**config.mk**
```make
export PLATFORM = asap7
export DESIGN_NAME = arbitro_memoria
export DESIGN_NICKNAME = d
export VERILOG_FILES = /design/src/rtl/arbitro_memoria.sv
export SDC_FILE = /design/constraint.sdc
export NUM_CORES = 1
export LEC_CHECK = 0
export BUFFER_PORTS_ARGS = -buffer_cell BUFx3_ASAP7_75t_R
export CAP_MARGIN = 10
export CELL_PAD_IN_SITES_DETAIL_PLACEMENT = 1
export CELL_PAD_IN_SITES_GLOBAL_PLACEMENT = 1
export CORE_ASPECT_RATIO = 0.6
export CORE_UTILIZATION = 43
export CORNER = TC
export CTS_CLUSTER_DIAMETER = 15
export DETAILED_ROUTE_END_ITERATION = 12
export HOLD_SLACK_MARGIN = 15.0
export PLACE_DENSITY_LB_ADDON = 0.25
export SLEW_MARGIN = 20
export SYNTH_ARGS = -nofsm -noshare
export SYNTH_HDL_FRONTEND = slang
export SYNTH_SLANG_ARGS = --single-unit
```
**constraint.sdc**
```tcl
# times in ps, capacitances in fF
create_clock -name clock -period 1270 [get_ports clock]
set_input_delay 190.5 -clock clock [delete_from_list [all_inputs] [get_ports clock]]
set_output_delay 190.5 -clock clock [all_outputs]
set_load 5 [all_outputs]
```
**src/rtl/arbitro_memoria.sv**
```systemverilog
// rtl/arbitro_memoria.sv - two-port fetch/data arbiter onto a single memory channel with watchdog (optional ARB_ROUND_ROBIN_EN)
module arbitro_memoria #(
    parameter int ADDR_W         = 32,
    parameter int DATA_W         = 32,
    parameter int TIMEOUT_CYCLES = 255
) (
    input  logic              clock,
    input  logic              reset,
    input  logic              if_req,
    input  logic [ADDR_W-1:0] if_addr,
    output logic [DATA_W-1:0] if_rdata,
    output logic              if_ready,
    input  logic              dm_read,
    input  logic              dm_write,
    input  logic [ADDR_W-1:0] dm_addr,
    input  logic [DATA_W-1:0] dm_wdata,
    output logic [DATA_W-1:0] dm_rdata,
    output logic              dm_ready,
    output logic              mem_req,
    output logic              mem_we,
    output logic [ADDR_W-1:0] mem_addr,
    output logic [DATA_W-1:0] mem_wdata,
    input  logic [DATA_W-1:0] mem_rdata,
    input  logic              mem_ack,
    output logic              err
);

    typedef enum logic [1:0] {
        IDLE    = 2'd0,
        IF_WAIT = 2'd1,
        DM_WAIT = 2'd2,
        RESP    = 2'd3
    } state_t;

    // Abort fires on the edge where the counter would reach the limit,
    // so mem_req stays high for exactly TIMEOUT_CYCLES cycles.
    localparam logic [7:0] WD_LIMIT = 8'(TIMEOUT_CYCLES - 1);

    state_t            state;
    state_t            state_next;
    logic [ADDR_W-1:0] addr_q;
    logic [DATA_W-1:0] wdata_q;
    logic              we_q;
    logic [7:0]        wd_cnt;
    logic              abort_q;
    logic              grant_dm_q;
    logic [DATA_W-1:0] if_rdata_q;
    logic [DATA_W-1:0] dm_rdata_q;
    logic              dm_pending;
    logic              pick_dm;
    logic              in_wait;
    logic              timeout_hit;

    assign dm_pending  = dm_read | dm_write;
    assign in_wait     = (state == IF_WAIT) || (state == DM_WAIT);
    // mem_ack takes precedence over the watchdog in the same cycle
    assign timeout_hit = in_wait && !mem_ack && (wd_cnt == WD_LIMIT);

`ifdef ARB_ROUND_ROBIN_EN
    logic last_dm_q;

    // On a tie the port that was not served last wins
    assign pick_dm = dm_pending && (!if_req || !last_dm_q);

    // Remember which port received the most recent grant
    always_ff @(posedge clock or posedge reset) begin
        if (reset) begin
            last_dm_q <= 1'b0;
        end else if (state == IDLE) begin
            if (pick_dm) begin
                last_dm_q <= 1'b1;
            end else if (if_req) begin
                last_dm_q <= 1'b0;
            end
        end
    end
`else
    // Fixed priority: the data port always wins a tie
    assign pick_dm = dm_pending;
`endif

    assign mem_addr  = addr_q;
    assign mem_wdata = wdata_q;
    assign mem_we    = we_q & in_wait;
    assign if_rdata  = if_rdata_q;
    assign dm_rdata  = dm_rdata_q;

    // State register
    always_ff @(posedge clock or posedge reset) begin
        if (reset) begin
            state <= IDLE;
        end else begin
            state <= state_next;
        end
    end

    // Next-state decode and handshake outputs
    always_comb begin
        state_next = state;
        mem_req    = 1'b0;
        if_ready   = 1'b0;
        dm_ready   = 1'b0;
        err        = 1'b0;
        case (state)
            IDLE: begin
                if (pick_dm) begin
                    state_next = DM_WAIT;
                end else if (if_req) begin
                    state_next = IF_WAIT;
                end
            end
            IF_WAIT, DM_WAIT: begin
                mem_req = 1'b1;
                if (mem_ack || timeout_hit) begin
                    state_next = RESP;
                end
            end
            RESP: begin
                if_ready   = ~grant_dm_q;
                dm_ready   = grant_dm_q;
                err        = abort_q;
                state_next = IDLE;
            end
            default: state_next = IDLE;
        endcase
    end

    // Request latching, watchdog and response capture
    always_ff @(posedge clock or posedge reset) begin
        if (reset) begin
            addr_q     <= '0;
            wdata_q    <= '0;
            we_q       <= 1'b0;
            wd_cnt     <= '0;
            abort_q    <= 1'b0;
            grant_dm_q <= 1'b0;
            if_rdata_q <= '0;
            dm_rdata_q <= '0;
        end else begin
            case (state)
                IDLE: begin
                    wd_cnt  <= '0;
                    abort_q <= 1'b0;
                    if (pick_dm) begin
                        addr_q     <= dm_addr;
                        wdata_q    <= dm_wdata;
                        we_q       <= dm_write;
                        grant_dm_q <= 1'b1;
                    end else if (if_req) begin
                        addr_q     <= if_addr;
                        wdata_q    <= '0;
                        we_q       <= 1'b0;
                        grant_dm_q <= 1'b0;
                    end
                end
                IF_WAIT, DM_WAIT: begin
                    if (mem_ack) begin
                        if (!we_q) begin
                            if (grant_dm_q) begin
                                dm_rdata_q <= mem_rdata;
                            end else begin
                                if_rdata_q <= mem_rdata;
                            end
                        end
                    end else if (timeout_hit) begin
                        abort_q <= 1'b1;
                        if (!we_q) begin
                            if (grant_dm_q) begin
                                dm_rdata_q <= '0;
                            end else begin
                                if_rdata_q <= '0;
                            end
                        end
                    end else if (wd_cnt != 8'hFF) begin
                        wd_cnt <= wd_cnt + 8'd1;
                    end
                end
                default: begin
                end
            endcase
        end
    end

endmodule
```
**asap7_excerpts/config.mk**
```make
# From asap7/config.mk (excerpt)
# The design's config.mk overrides what is set with ?=.
export DONT_USE_CELLS          = *x1p*_ASAP7* *xp*_ASAP7*
export DONT_USE_CELLS          += SDF* ICG*
export IO_PLACER_H             ?= M4
export IO_PLACER_V             ?= M5
export MIN_ROUTING_LAYER       ?= M2
export MIN_CLK_ROUTING_LAYER   ?= M4
export MAX_ROUTING_LAYER       ?= M7
```
**asap7_excerpts/tech.lef**
```lef
# From asap7/lef/asap7_tech_1x_201209.lef (excerpt)
LAYER M2
  TYPE ROUTING ;
  DIRECTION HORIZONTAL ;
  WIDTH 0.018 ;
  PITCH 0.045 0.036 ;
END M2
LAYER M3
  TYPE ROUTING ;
  DIRECTION VERTICAL ;
  PITCH 0.036 ;
  WIDTH 0.018 ;
END M3
LAYER M4
  TYPE ROUTING ;
  DIRECTION HORIZONTAL ;
  PITCH 0.048 ;
  WIDTH 0.024 ;
END M4
LAYER M5
  TYPE ROUTING ;
  DIRECTION VERTICAL ;
  PITCH 0.048 ;
  WIDTH 0.024 ;
END M5
LAYER M6
  TYPE ROUTING ;
  DIRECTION HORIZONTAL ;
  PITCH 0.064 ;
  WIDTH 0.032 ;
END M6
LAYER M7
  TYPE ROUTING ;
  DIRECTION VERTICAL ;
  PITCH 0.064 ;
  WIDTH 0.032 ;
  TYPE ROUTING ;
  DIRECTION VERTICAL ;
END M7
# From asap7/lef/asap7sc7p5t_28_R_1x_220121a.lef (excerpt)
SITE asap7sc7p5t
  CLASS CORE ;
  SIZE 0.054 BY 0.270 ;
END asap7sc7p5t
```
**asap7_excerpts/setRC.tcl**
```tcl
# From asap7/setRC.tcl (excerpt)
# Resistance in kohm and capacitance in fF, per um of wire. Final timing uses extracted values instead.
set_layer_rc -layer M2 -resistance 4.62311E-02 -capacitance 1.84542E-01
set_layer_rc -layer M3 -resistance 3.63251E-02 -capacitance 1.53955E-01
set_layer_rc -layer M4 -resistance 2.03083E-02 -capacitance 1.89434E-01
set_layer_rc -layer M5 -resistance 1.93005E-02 -capacitance 1.71593E-01
set_layer_rc -layer M6 -resistance 1.18619E-02 -capacitance 1.76146E-01
set_layer_rc -layer M7 -resistance 1.25311E-02 -capacitance 1.47030E-01
set_wire_rc -signal -resistance 3.23151E-02 -capacitance 1.73323E-01
set_wire_rc -clock -resistance 5.13971E-02 -capacitance 1.44549E-01
```
**asap7_excerpts/cells.lib**
```liberty
/* Parts of the Liberty data used for synthesis and timing (excerpt, values as in the source). It
   holds, for a selection of cell families, the type with the most instances after synthesis (run
   1). It also covers part of the worst setup path after layout (run 1). Some of that path's arcs
   have their delay table, with only the index points near the path's slews and loads. Of an arc's
   conditions, only those that set its delay on the path are kept. Further tables are examples, with
   their first few index points only. Units and nominal conditions, the same in each file, are given
   once. Other cells, attributes and tables are omitted. */
/* asap7/lib/NLDM/asap7sc7p5t_INVBUF_RVT_TT_nldm_220122.lib.gz */
library (asap7sc7p5t_INVBUF_RVT_TT_nldm_211120) {
  delay_model : table_lookup;
  capacitive_load_unit (1,ff);
  leakage_power_unit : "1pW";
  time_unit : "1ps";
  voltage_unit : "1V";
  nom_temperature : 25;
  nom_voltage : 0.7;
  operating_conditions (PVT_0P7V_25C) {
    process : 1;
    temperature : 25;
    voltage : 0.7;
  }
  lu_table_template (delay_template_7x7_x1) {
    variable_1 : input_net_transition;
    variable_2 : total_output_net_capacitance;
  }
  cell (BUFx3_ASAP7_75t_R) {
    area : 0.08748;
    pin (Y) {
      direction : output;
      function : "A";
      max_capacitance : 92.16;
      timing () {
        related_pin : "A";
        timing_sense : positive_unate;
        timing_type : combinational;
        cell_rise (delay_template_7x7_x1) {
          index_1 ("5, 10, 20");
          index_2 ("1.44, 2.88, 5.76");
          values ( \
            "15.3359, 17.743, 21.9643", \
            "17.108, 19.5031, 23.7218", \
            "20.3993, 22.7706, 26.961" \
          );
        }
      }
    }
    pin (A) {
      direction : input;
      capacitance : 0.62959;
    }
  }
  cell (INVx1_ASAP7_75t_R) {
    area : 0.04374;
    leakage_power () {
      value : 51.1588;
    }
    pin (Y) {
      direction : output;
      function : "!A";
      max_capacitance : 46.08;
    }
    pin (A) {
      direction : input;
      capacitance : 0.619928;
    }
  }
}
/* asap7/lib/NLDM/asap7sc7p5t_OA_RVT_TT_nldm_211120.lib.gz */
library (asap7sc7p5t_OA_RVT_TT_nldm_211120) {
  cell (OA21x2_ASAP7_75t_R) {
    area : 0.10206;
    leakage_power () {
      value : 177.822;
    }
    pin (Y) {
      direction : output;
      function : "(A1 * B) + (A2 * B)";
      max_capacitance : 92.16;
    }
    pin (A1) {
      direction : input;
      capacitance : 0.554684;
    }
    pin (A2) {
      direction : input;
      capacitance : 0.584891;
    }
    pin (B) {
      direction : input;
      capacitance : 0.572654;
    }
  }
}
/* asap7/lib/NLDM/asap7sc7p5t_SEQ_RVT_TT_nldm_220123.lib */
library (asap7sc7p5t_SEQ_RVT_TT_nldm_220123) {
  lu_table_template (delay_template_7x7) {
    variable_1 : input_net_transition;
    variable_2 : total_output_net_capacitance;
  }
  power_lut_template (passive_power_template_7x1) {
    variable_1 : input_transition_time;
  }
  cell (DFFASRHQNx1_ASAP7_75t_R) {
    area : 0.37908;
    leakage_power () {
      value : 288.555;
    }
    pin (QN) {
      direction : output;
      function : "IQN";
      max_capacitance : 46.08;
      timing () {
        related_pin : "CLK";
        timing_sense : non_unate;
        timing_type : rising_edge;
        cell_fall (delay_template_7x7) {
          index_1 ("10, 20");
          index_2 ("5.76, 11.52");
          values ( \
            "82.3745, 103.994", \
            "85.7377, 107.359" \
          );
        }
      }
    }
    pin (CLK) {
      direction : input;
      capacitance : 0.462899;
      internal_power () {
        when : "(!D * !RESETN * !SETN * !QN)";
        rise_power (passive_power_template_7x1) {
          index_1 ("5, 10");
          values ( \
            "0.267014, 0.264108" \
          );
        }
      }
    }
    pin (D) {
      direction : input;
      capacitance : 0.561679;
    }
    pin (RESETN) {
      direction : input;
      capacitance : 0.73979;
    }
    pin (SETN) {
      direction : input;
      capacitance : 1.07945;
    }
    ff (IQN,IQNN) {
      clear : "!SETN";
      clocked_on : "CLK";
      next_state : "!D";
      preset : "!RESETN";
    }
  }
}
/* asap7/lib/NLDM/asap7sc7p5t_SIMPLE_RVT_TT_nldm_211120.lib.gz */
library (asap7sc7p5t_SIMPLE_RVT_TT_nldm_211120) {
  lu_table_template (delay_template_7x7_x1) {
    variable_1 : input_net_transition;
    variable_2 : total_output_net_capacitance;
  }
  cell (AND2x2_ASAP7_75t_R) {
    area : 0.08748;
    pin (Y) {
      direction : output;
      function : "(A * B)";
      max_capacitance : 92.16;
      timing () {
        related_pin : "B";
        timing_sense : positive_unate;
        timing_type : combinational;
        cell_rise (delay_template_7x7_x1) {
          index_1 ("10, 20");
          index_2 ("1.44, 2.88");
          values ( \
            "21.042, 24.6474", \
            "24.0901, 27.6689" \
          );
        }
      }
    }
    pin (A) {
      direction : input;
      capacitance : 0.483326;
    }
    pin (B) {
      direction : input;
      capacitance : 0.526322;
    }
  }
  cell (NAND2x1_ASAP7_75t_R) {
    area : 0.08748;
    leakage_power () {
      value : 91.2355;
    }
    pin (Y) {
      direction : output;
      function : "(!A) + (!B)";
      max_capacitance : 46.08;
    }
    pin (A) {
      direction : input;
      capacitance : 0.990183;
    }
    pin (B) {
      direction : input;
      capacitance : 0.990331;
    }
  }
  cell (XOR2x2_ASAP7_75t_R) {
    area : 0.16038;
    pin (Y) {
      direction : output;
      function : "(A * !B) + (!A * B)";
      max_capacitance : 92.16;
      timing () {
        related_pin : "B";
        timing_sense : negative_unate;
        timing_type : combinational;
        when : "A";
        cell_rise (delay_template_7x7_x1) {
          index_1 ("40, 80, 160");
          index_2 ("1.44, 2.88, 5.76");
          values ( \
            "43.6157, 47.4716, 53.9766", \
            "52.0016, 55.7896, 62.2897", \
            "63.9462, 67.7605, 74.2719" \
          );
        }
      }
    }
    pin (A) {
      direction : input;
      capacitance : 0.920837;
    }
    pin (B) {
      direction : input;
      capacitance : 0.972031;
    }
  }
}
```
The excerpt's cells in the synthesized netlist (run 1)

Cells by type:

| cell                          | count | area of all instances (sq um) |
|---|---|---|
| INVx1                         | 170   | 7.436 |
| DFFASRHQNx1                   | 141   | 53.450 |
| NAND2x1                       | 98    | 8.573 |
| OA21x2                        | 69    | 7.042 |
| AND2x2                        | 35    | 3.062 |
| BUFx3                         | 7     | 0.612 |
| XOR2x2                        | 1     | 0.160 |
| types not in the excerpt (18) | 179   | 20.354 |
| all cells                     | 700   | 100.689 |

Worst setup path after layout (run 1), arc by arc

Loads are pin plus wire capacitance. Wire resistance can move a delay away from a plain table lookup.

Kind: flip-flop to output port
Clock arrival at the launching flip-flop: 83.5 ps

Arcs:

| cell        | arc     | edge in and out | input wire delay (ps) | slew at the input (ps) | load (fF) | arc delay (ps) |
|---|---|---|---|---|---|---|
| DFFASRHQNx1 | CLK->QN | rise->fall      | 0.0                   | 14.9                   | 10.34     | 100.8 |
| XOR2x2      | B->Y    | fall->rise      | 1.2                   | 90.8                   | 2.50      | 56.3 |
| AND2x2      | B->Y    | rise->rise      | 0.2                   | 18.9                   | 0.71      | 21.9 |
| BUFx3       | A->Y    | rise->rise      | 0.0                   | 8.6                    | 5.40      | 22.4 |

Arrival: 287.0 ps
Required time: 1079.5 ps
Slack: 792.5 ps

==> results of run 1 <==
==> synth_stat cells (all sizes together) <==
cell type	n
AND2	35
AND3	1
AO21	1
AO211	1
AO32	33
AOI21	36
AOI211	1
BUF	45
DFFASRHQN	141
INV	170
NAND2	98
NOR2	3
OA21	69
OA211	37
OA31	3
OAI21	8
OR2	5
OR3	8
OR4	3
TIEHI	1
XOR2	1
==> cell families (layout without fill, tap and decap cells) <==
group	after synthesis	after routing	synth area share
AOI/OAI and AO/OA	189	189	0.2134
xor gates and xnor gates	1	1	0.001593
buffers and inverters	215	473	0.1202
DFF	141	141	0.5308
other	1	141	0.0004344
and+or+nand+nor	153	153	0.1335
==> area by class of cell <==
cell class / instances / area [um2] / share of cell area
multi-input cells: 343 / 35.09 / 0.2625
tie cells: 141 / 6.167 / 0.04613
clock buffers: 25 / 4.709 / 0.03523
flip-flops and latches: 141 / 53.45 / 0.3998
inverters: 170 / 7.480 / 0.05595
clock inverters: 7 / 0.5686 / 0.004253
well taps: 86 / 2.508 / 0.01876
repair buffers: 271 / 23.71 / 0.1773
==> worst max-delay path, cell delays in order (launching register included) <==
cell and delay, ps:
DFFASRHQNx1 101, XOR2x2 56, AND2x2 22, BUFx3 22
==> registers in the layout, indices dropped and copies added, names as in the netlist <==
name        count
mem_addr       32
wd_cnt          8
grant_dm_q      1
dm_rdata       32
we_q            1
state           2
abort_q         1
mem_wdata      32
if_rdata       32
==> worst min-delay path by stage <==
stage	end	from	slack, ps	cells after the start
2_1_floorplan	abort_q	abort_q	55	1
3_3_place_gp	abort_q	abort_q	57	1
3_5_place_dp	mem_addr[15]	mem_addr[15]	58	1
4_1_cts	mem_addr[15]	mem_addr[15]	58	1
5_1_grt	mem_addr[15]	mem_addr[15]	58	1
6_report	mem_addr[15]	mem_addr[15]	57	1
==> power by group through the flow <==
stage | registers (mW) | clock network (mW) | logic [mW]
finish | 0.273 | 0.130 | 0.420
global route | 0.277 | 0.137 | 0.437
CTS | 0.273 | 0.132 | 0.423
global placement | 0.275 | 0 | 0.419
floorplan | 0.265 | 0 | 0.312
detailed placement | 0.275 | 0 | 0.422
==> metal layers <==
| metal | vias to the layer above | track usage | routed length (um) |
|---|---|---|---|
| M1 | 2836 | - | - |
| M2 | 4093 | 0.2266 | 935 |
| M3 | 540 | 0.1594 | 975 |
| M4 | 167 | 0.07502 | 390 |
| M5 | 0 | 0.03918 | 135 |
| M6 | 0 | 0 | 0 |
| M7 | - | 0 | 0 |
==> results.sh, run 1 <==
export IMPL_p_clk_frac=0.159
export IMPL_antenna_left=0
export IMPL_vias=7636
export IMPL_hold_class="reg2reg"
export IMPL_yosysSeqAreaShare=0.5308
export IMPL_cts_resized=0
export IMPL_gp_congestion=0.5384
export IMPL_place_area_um2=128.4
export IMPL_r2r_start="state[0]"
export IMPL_std_cell_rows=43
export IMPL_place_inst=1152
export IMPL_area_growth_pct=32.77
export IMPL_fin_crit_ps=477.5
export IMPL_nets=1219
export IMPL_clockBufferDepth=2
export IMPL_cts_sinks=141
export IMPL_grt_pass1_wl_um=3840
export IMPL_finalNonFillerCells=1184
export IMPL_die_area_um2=301.4
export IMPL_wl_per_cell_um=2.059
export IMPL_power_switching_mw=0.3350
export IMPL_fin_tns_setup_ps=0
export IMPL_grt_ovfl_total=0
export IMPL_final_cell_mix="BUFx3, INVx1, DFFASRHQNx1, TIEHIx1, NAND2x1"
export IMPL_pin_count=267
export IMPL_start_kind="flop"
export IMPL_die_y_um=13.85
export IMPL_criticalPathCategory="reg2out"
export IMPL_finClkSkew_ps=5.076
export IMPL_cellLeakagePower_nw=94.00
export IMPL_fin_crit_sh=0.3760
export IMPL_clock_tree_root_cell="BUFx4"
export IMPL_n_fill_cell=1693
export IMPL_synth_top_cells_by_area="DFFASRHQNx1, NAND2x1, INVx1"
export IMPL_initial_core_util=0.4400
export IMPL_grt_pass1_vias=7346
export IMPL_first_iter_violations=242
export IMPL_track_usage=0.09965
export IMPL_n_antenna_cell=0
export IMPL_viasPerCell=6.449
export IMPL_crit_arrival_ps=287
export IMPL_synth_seq_cells=141
export IMPL_postSynthCellCount=700
export IMPL_r2r_setup_slack_ps=856
export IMPL_r2r_end="mem_wdata[29]"
export IMPL_die_w_um=21.76
export IMPL_hpwl_um=1799
export IMPL_outcome="complete, no violations"
export IMPL_required_ps=1080
export IMPL_syn_avg_cell_area_um2=0.1438
export IMPL_synth_cell_types=25
export IMPL_critPathLaunch="state[0]"
export IMPL_syn_cell_area_um2=100.7
export IMPL_design_area_um2=133.7
export IMPL_maxSlewHeadroom=0.3020
export IMPL_hold_viol=0
export IMPL_end_kind="primary output"
export IMPL_dp_slack_ps=736.2
export IMPL_route_detailed_drc=0
export IMPL_ys_warn_count=1
export IMPL_peakVddDrop_mv=2.751
export IMPL_rsz0062_at_grt="no"
export IMPL_crit_fanout=13
export IMPL_cp_endpoint="mem_we"
export IMPL_setup_viol=0
export IMPL_seqPwrFrac=0.331
export IMPL_layout_drive_gt1_share=0.4153
export IMPL_yosys_area_top_type="DFFASRHQNx1"
export IMPL_numCtsBuffers=17
export IMPL_final_common_cell="BUFx3"
export IMPL_fin_ws_ps=792.5
export IMPL_ctsHoldBuffers=0
export IMPL_fmax_mhz=2094
export IMPL_insertion_delay_ps=84
export IMPL_fin_util=0.5842
export IMPL_worstRegToRegCells=4
export IMPL_cts_tree="done"
export IMPL_slew_violations=0
export IMPL_yosysTopAreaCellShare=0.5308
export IMPL_htreeDepth=4
export IMPL_power_frac_comb=0.510
export IMPL_drt_total_wl_um=2438
export IMPL_path_clk_slew_ps=15
export IMPL_whs_ps=56.68
export IMPL_swShare=0.4069
export IMPL_core_area_um2=228.8
export IMPL_internal_power_mw=0.4882
export IMPL_drt_pass1_iterations=3
export IMPL_finalPower_mw=0.8233
export IMPL_maxCapViolCount=0
export IMPL_cts_setup_buffers=0
export IMPL_p_per_area_nw_per_um2=6159
export IMPL_io_buffers=266
export IMPL_grt_max_degree=90
export IMPL_worstMarginPinSlew_ps=223.4
Power figures use the tool's default switching activity.
==> inputs of run 2 (changes only) <==
Settings changed: ABC_AREA set to 1.
Clock period 1270 ps to 460 ps, I/O delays scaled along.
==> run 2 against run 1 <==
  * Area after synthesis up 21%
  * Power rose to 3.0 times the previous value
  * Via count up 16%
  * Sequential share of layout area down 6.2 points
  * Worst hold slack worse by 29 ps
==> results.sh, run 2 <==
export IMPL_r2r_start="state[1]"
export IMPL_n_fill_cell=1966
export IMPL_yosysMostFrequentCell="INVx1"
export IMPL_outcome="complete, no violations"
export IMPL_rsz0062_at_grt="no"
export IMPL_worstRegToRegCells=8
export IMPL_yosysSeqAreaShare=0.4393
export IMPL_die_y_um=15.03
export IMPL_start_kind="flop"
export IMPL_grt_ovfl_total=0
export IMPL_insertion_delay_ps=80
export IMPL_layout_drive_gt1_share=0.4213
export IMPL_cellLeakagePower_nw=115.0
export IMPL_finalNonFillerCells=1333
export IMPL_die_area_um2=356.5
export IMPL_fmax_mhz=2670
export IMPL_whs_ps=28.00
export IMPL_syn_cell_area_um2=121.7
export IMPL_grt_pass1_vias=8608
export IMPL_grt_max_degree=70
export IMPL_criticalPathCategory="reg2out"
export IMPL_yosys_area_top_type="DFFASRHQNx1"
export IMPL_cts_sinks=141
export IMPL_wl_per_cell_um=2.262
export IMPL_synth_compound_area_frac=0.2012
export IMPL_vias=8887
export IMPL_place_inst=1268
export IMPL_gp_congestion=0.5507
export IMPL_ys_top_cells_by_count="INVx1, DFFASRHQNx1, OAI21x1"
export IMPL_r2r_end="if_rdata[22]"
export IMPL_worstMarginPinSlew_ps=215.4
export IMPL_std_cell_rows=47
export IMPL_slew_violations=0
export IMPL_clockBufferDepth=2
export IMPL_fin_crit_ps=374.6
export IMPL_postSynthCellCount=814
export IMPL_required_ps=391
export IMPL_power_switching_mw=1.124
export IMPL_synth_cell_types=28
export IMPL_numCtsBuffers=17
export IMPL_hold_depth=3
export IMPL_pin_count=267
export IMPL_clock_tree_root_cell="BUFx8"
export IMPL_initial_core_util=0.4428
export IMPL_hold_viol=0
export IMPL_die_w_um=23.72
export IMPL_antenna_left=0
export IMPL_fin_crit_sh=0.8143
export IMPL_min_to="mem_wdata[26]"
export IMPL_swShare=0.4611
export IMPL_grt_pass1_wl_um=4635
export IMPL_power_frac_comb=0.545
export IMPL_synth_top_cells_by_area="DFFASRHQNx1, NAND3x1, OAI21x1"
export IMPL_setup_viol=0
export IMPL_peakVddDrop_mv=5.517
export IMPL_slowest_stage="DFFASRHQNx1"
export IMPL_ctsHoldBuffers=32
export IMPL_path_cells="NAND2x2, INVx3, NOR2x2, INVx6, NOR2x1, BUFx3"
export IMPL_nets=1360
export IMPL_p_clk_frac=0.190
export IMPL_r2r_setup_slack_ps=107
export IMPL_cpPeakStageDelay_ps=82
export IMPL_yosysTopAreaCellShare=0.4393
export IMPL_finClkSkew_ps=7.182
export IMPL_cts_resized=0
export IMPL_maxSlewHeadroom=0.3267
export IMPL_ys_warn_count=1
export IMPL_synth_xor_area_frac=0.001318
export IMPL_maxCapViolCount=0
export IMPL_fin_tns_setup_ps=0
export IMPL_hpwl_um=2199
export IMPL_synth_seq_cells=141
export IMPL_min_from="dm_wdata[26]"
export IMPL_route_detailed_drc=0
export IMPL_seqPwrFrac=0.264
export IMPL_drt_total_wl_um=3015
export IMPL_crit_arrival_ps=306
export IMPL_synth_fa_ha_area_frac=0
export IMPL_p_per_area_nw_per_um2=15390
export IMPL_htreeDepth=4
export IMPL_syn_avg_cell_area_um2=0.1495
export IMPL_core_area_um2=274.8
export IMPL_synth_main_ff_cell="DFFASRHQNx1"
export IMPL_io_buffers=266
export IMPL_synthSimpleGateAreaFrac=0.2444
export IMPL_first_iter_violations=148
export IMPL_n_antenna_cell=0
export IMPL_hold_class="in2reg"
export IMPL_synth_comb_area_leader="simple AND/OR/NAND/NOR gates"
export IMPL_area_growth_pct=30.10
export IMPL_cts_setup_buffers=0
export IMPL_cts_tree="done"
export IMPL_drt_pass1_iterations=4
export IMPL_synth_async_sr_flop_share=1.000
export IMPL_end_kind="primary output"
export IMPL_final_cell_mix="BUFx3, INVx1, DFFASRHQNx1, TIEHIx1, OAI21x1"
export IMPL_final_common_cell="BUFx3"
export IMPL_track_usage=0.1035
export IMPL_internal_power_mw=1.313
export IMPL_crit_fanout=10
export IMPL_path_clk_slew_ps=14
export IMPL_viasPerCell=6.667
## run 2: cell count changes after synthesis, moves of 35 or more
cell	previous run	this run
NAND2x1	98	48
OAI21x1	8	84
OA211x2	37	0
NAND3x1	0	69
AO21x1	1	36
NAND2x2	0	64
## run 2: per-layer routing
layer	global-route usage	vias to the layer above	wire length [um]
M6	0	0	0
M7	0	-	0
M4	0.04421	228	273
M2	0.2290	4913	1125
M5	0.04462	0	199
M3	0.1936	490	1416
M1	-	3256	-
## run 2: power by group through the flow
stage / registers (mW) / clock network (mW) / logic [mW]
5_1_grt: 0.653 / 0.483 / 1.39
3_3_place_gp: 0.648 / 0 / 1.32
3_5_place_dp: 0.651 / 0 / 1.33
4_1_cts: 0.646 / 0.467 / 1.34
2_1_floorplan: 0.642 / 0 / 1.06
6_report: 0.644 / 0.463 / 1.33
## run 2: through the flow
stage	setup slack [ps]	utilization	total power, mW	instance area (um2)
after global placement	114.6	0.5397	1.970	148.3
after CTS	83.12	0.5758	2.454	158.2
after global routing	72.33	0.5761	2.524	158.3
after detailed placement	109.8	0.5397	1.983	148.3
final	85.41	0.5761	2.437	158.3
after floorplan	9.736	-	1.701	127.8
## run 2: worst max-delay path by stage
stage	slack [ps]	to	startpoint
after floorplan	10	abort_q	reset
after CTS	83	mem_we	state[1]
final	85	mem_we	state[1]
after detailed placement	110	if_rdata[21]	state[1]
after global routing	72	mem_we	state[1]
after global placement	115	state[1]	dm_write
## run 2: cells by family (layout without fill, tap and decap cells)
group	after synthesis	count (layout)
xor+xnor	1	1
other cells	1	141
buf+inv	210	495
simple gates	238	238
compound gates	223	223
flops	141	141
## run 2: critical path: cells and delay by family, from the launching register on
family / cells / cell delay, ps
and+or+nand+nor: 3 / 84
DFF: 1 / 82
buffers and inverters: 3 / 58
## run 2: cell type report
| type | instances | area [um2] | share of cell area |
|---|---|---|---|
| Tie cell | 141 | 6.167 | 0.03896 |
| Tap cell | 94 | 2.741 | 0.01731 |
| Clock inverter | 13 | 1.881 | 0.01188 |
| Clock buffer | 19 | 5.715 | 0.03610 |
| Sequential cell | 141 | 53.45 | 0.3376 |
| Timing Repair Buffer | 311 | 27.13 | 0.1714 |
| Inverter | 152 | 6.823 | 0.04310 |
| Multi-Input combinational cell | 462 | 54.40 | 0.3436 |
==> inputs of run 3 (changes only) <==
Settings changed: ABC_AREA 1 to 0, CORE_UTILIZATION 43 to 36.
Clock period 460 ps to 307 ps, I/O delays scaled along.
==> run 3 against run 2 <==
  * Design area shrank 5.0%
  * Sequential share of layout area grew 1.8 points
  * First-iteration DRC count shrank 18%
  * Sequential power grew 72%
  * Global-route usage shrank 0.18 points
  * Combinational power grew 42%
==> results.sh, run 3 (synthesis results as in run 1) <==
export IMPL_peakVddDrop_mv=10.04
export IMPL_route_detailed_drc=0
export IMPL_fin_ws_ps=8.679
export IMPL_r2r_setup_slack_ps=10
export IMPL_seqPwrFrac=0.304
export IMPL_grt_max_degree=58
export IMPL_n_antenna_cell=0
export IMPL_crit_fanout=8
export IMPL_outcome="complete, no violations"
export IMPL_antenna_left=0
export IMPL_drt_total_wl_um=2934
export IMPL_track_usage=0.1017
export IMPL_wl_per_cell_um=2.120
export IMPL_p_per_area_nw_per_um2=24380
export IMPL_internal_power_mw=2.190
export IMPL_r2r_end="if_rdata[26]"
export IMPL_hold_class="in2async"
export IMPL_std_cell_rows=47
export IMPL_maxCapViolCount=0
export IMPL_m2_length_um=1095
export IMPL_slew_violations=0
export IMPL_first_iter_violations=121
export IMPL_maxSlewHeadroom=0.4651
export IMPL_dp_slack_ps=8.866
export IMPL_io_buffers=266
export IMPL_criticalPathCategory="reg2out"
export IMPL_p_clk_frac=0.182
export IMPL_swShare=0.4031
export IMPL_numCtsBuffers=17
export IMPL_whs_ps=17.22
export IMPL_cts_sinks=141
export IMPL_fmax_mhz=3352
export IMPL_pin_count=267
export IMPL_wl_m3_um=1344
export IMPL_crit_arrival_ps=252
export IMPL_cts_tree="done"
export IMPL_r2r_start="wd_cnt[3]"
export IMPL_die_area_um2=352.8
export IMPL_nets=1412
export IMPL_m4WireLength_um=360
export IMPL_fin_crit_ps=298.3
export IMPL_gp_congestion=0.5453
export IMPL_grt_ovfl_total=0
export IMPL_setup_viol=0
export IMPL_clockBufferDepth=2
export IMPL_area_growth_pct=49.44
export IMPL_hold_viol=0
export IMPL_grt_pass1_wl_um=4540
export IMPL_power_switching_mw=1.479
export IMPL_rsz0062_at_grt="yes"
export IMPL_htreeDepth=4
export IMPL_die_y_um=14.95
export IMPL_path_clk_slew_ps=13
export IMPL_required_ps=261
export IMPL_end_kind="primary output"
export IMPL_finalPower_mw=3.669
export IMPL_viasPerCell=6.222
export IMPL_power_frac_comb=0.514
export IMPL_vias=8611
export IMPL_fin_util=0.5503
export IMPL_finClkSkew_ps=5.436
export IMPL_final_cell_mix="BUFx3, INVx1, BUFx2"
export IMPL_fin_crit_sh=0.9717
export IMPL_n_fill_cell=2038
export IMPL_worstMarginPinSlew_ps=171.2
export IMPL_grt_pass1_vias=8428
export IMPL_initial_core_util=0.3683
export IMPL_worstRegToRegCells=6
export IMPL_hpwl_um=1938
export IMPL_drt_pass1_iterations=4
export IMPL_final_common_cell="BUFx3"
export IMPL_cellLeakagePower_nw=114.6
export IMPL_layout_drive_gt1_share=0.5031
export IMPL_die_w_um=23.59
export IMPL_insertion_delay_ps=78
export IMPL_clock_tree_root_cell="BUFx8"
export IMPL_start_kind="flop"
export IMPL_core_area_um2=273.4
## run 3: cell types whose count changed in the layout (fill, tap and decap cells not counted), moves of 32 or more
cell	delta
OAI21x1	-76
NAND2x1	+50
NAND3x1	-69
BUFx2	+132
AO32x1	+32
NAND2x2	-64
AO22x1	-32
AO21x1	-34
OA211x2	+37
## run 3: final cells by class
type                            count  area, um2  area share
Sequential cell                   141      53.45      0.3552
Timing Repair Buffer              463      38.74      0.2575
Multi-Input combinational cell    344      35.21      0.2340
Inverter                          170      7.480     0.04971
Tie cell                          141      6.167     0.04099
Clock buffer                       19      5.584     0.03711
Tap cell                           94      2.741     0.01822
Clock inverter                     12      1.094    0.007267
## run 3: power groups by stage
stage | clock network (mW) | logic, mW | registers (mW)
after floorplan | 0 | 1.29 | 1.10
after global placement | 0 | 1.78 | 1.13
after detailed placement | 0 | 1.80 | 1.13
after CTS | 0.675 | 1.88 | 1.11
after global routing | 0.695 | 1.97 | 1.13
final | 0.668 | 1.89 | 1.11
## run 3: worst max path at each step
| stage | start | end | cells past startpoint |
|---|---|---|---|
| 2_1_floorplan | wd_cnt[1] | dm_rdata[10] | 7 |
| 4_1_cts | state[0] | dm_ready | 4 |
| 5_1_grt | state[0] | err | 4 |
| 6_report | state[0] | err | 4 |
| 3_3_place_gp | mem_ack | if_rdata[1] | 7 |
| 3_5_place_dp | mem_ack | if_rdata[1] | 7 |
## run 3: critical path, cell delays in order, from the launching register on
cell and delay [ps]:
DFFASRHQNx1 73, BUFx3 35, OR3x1 33, INVx1 10, BUFx3 23
## run 3: layer usage
layer,vias up,share of wire,global-route usage
M7,-,0,0
M3,578,0.46,0.1877
M5,2,0.045,0.03237
M6,0,0.00034,0
M1,3223,-,-
M2,4639,0.37,0.2243
M4,169,0.12,0.05869
## run 3: repair_timing
| item | 4_1_cts | 5_1_grt |
|---|---|---|
| pin swaps | 0 | 3 |
| gates cloned | 0 | 2 |
| endpoints found under the setup margin | 3 | 38 |
| hold buffers | 164 | 0 |
| endpoints found under the hold margin | 182 | 0 |
| setup buffers | 3 | 1 |
| gates resized for setup | 0 | 7 |
## run 3: metrics by stage
stage | std cells | cell area (um2) | setup TNS [ps]
after floorplan | 840 | 106.8 | 0
after global placement | 1183 | 131.1 | 0
after detailed placement | 1183 | 131.1 | 0
after CTS | 1381 | 150.0 | 0
after global routing | 1384 | 150.5 | -4.525
final | 1384 | 150.5 | 0
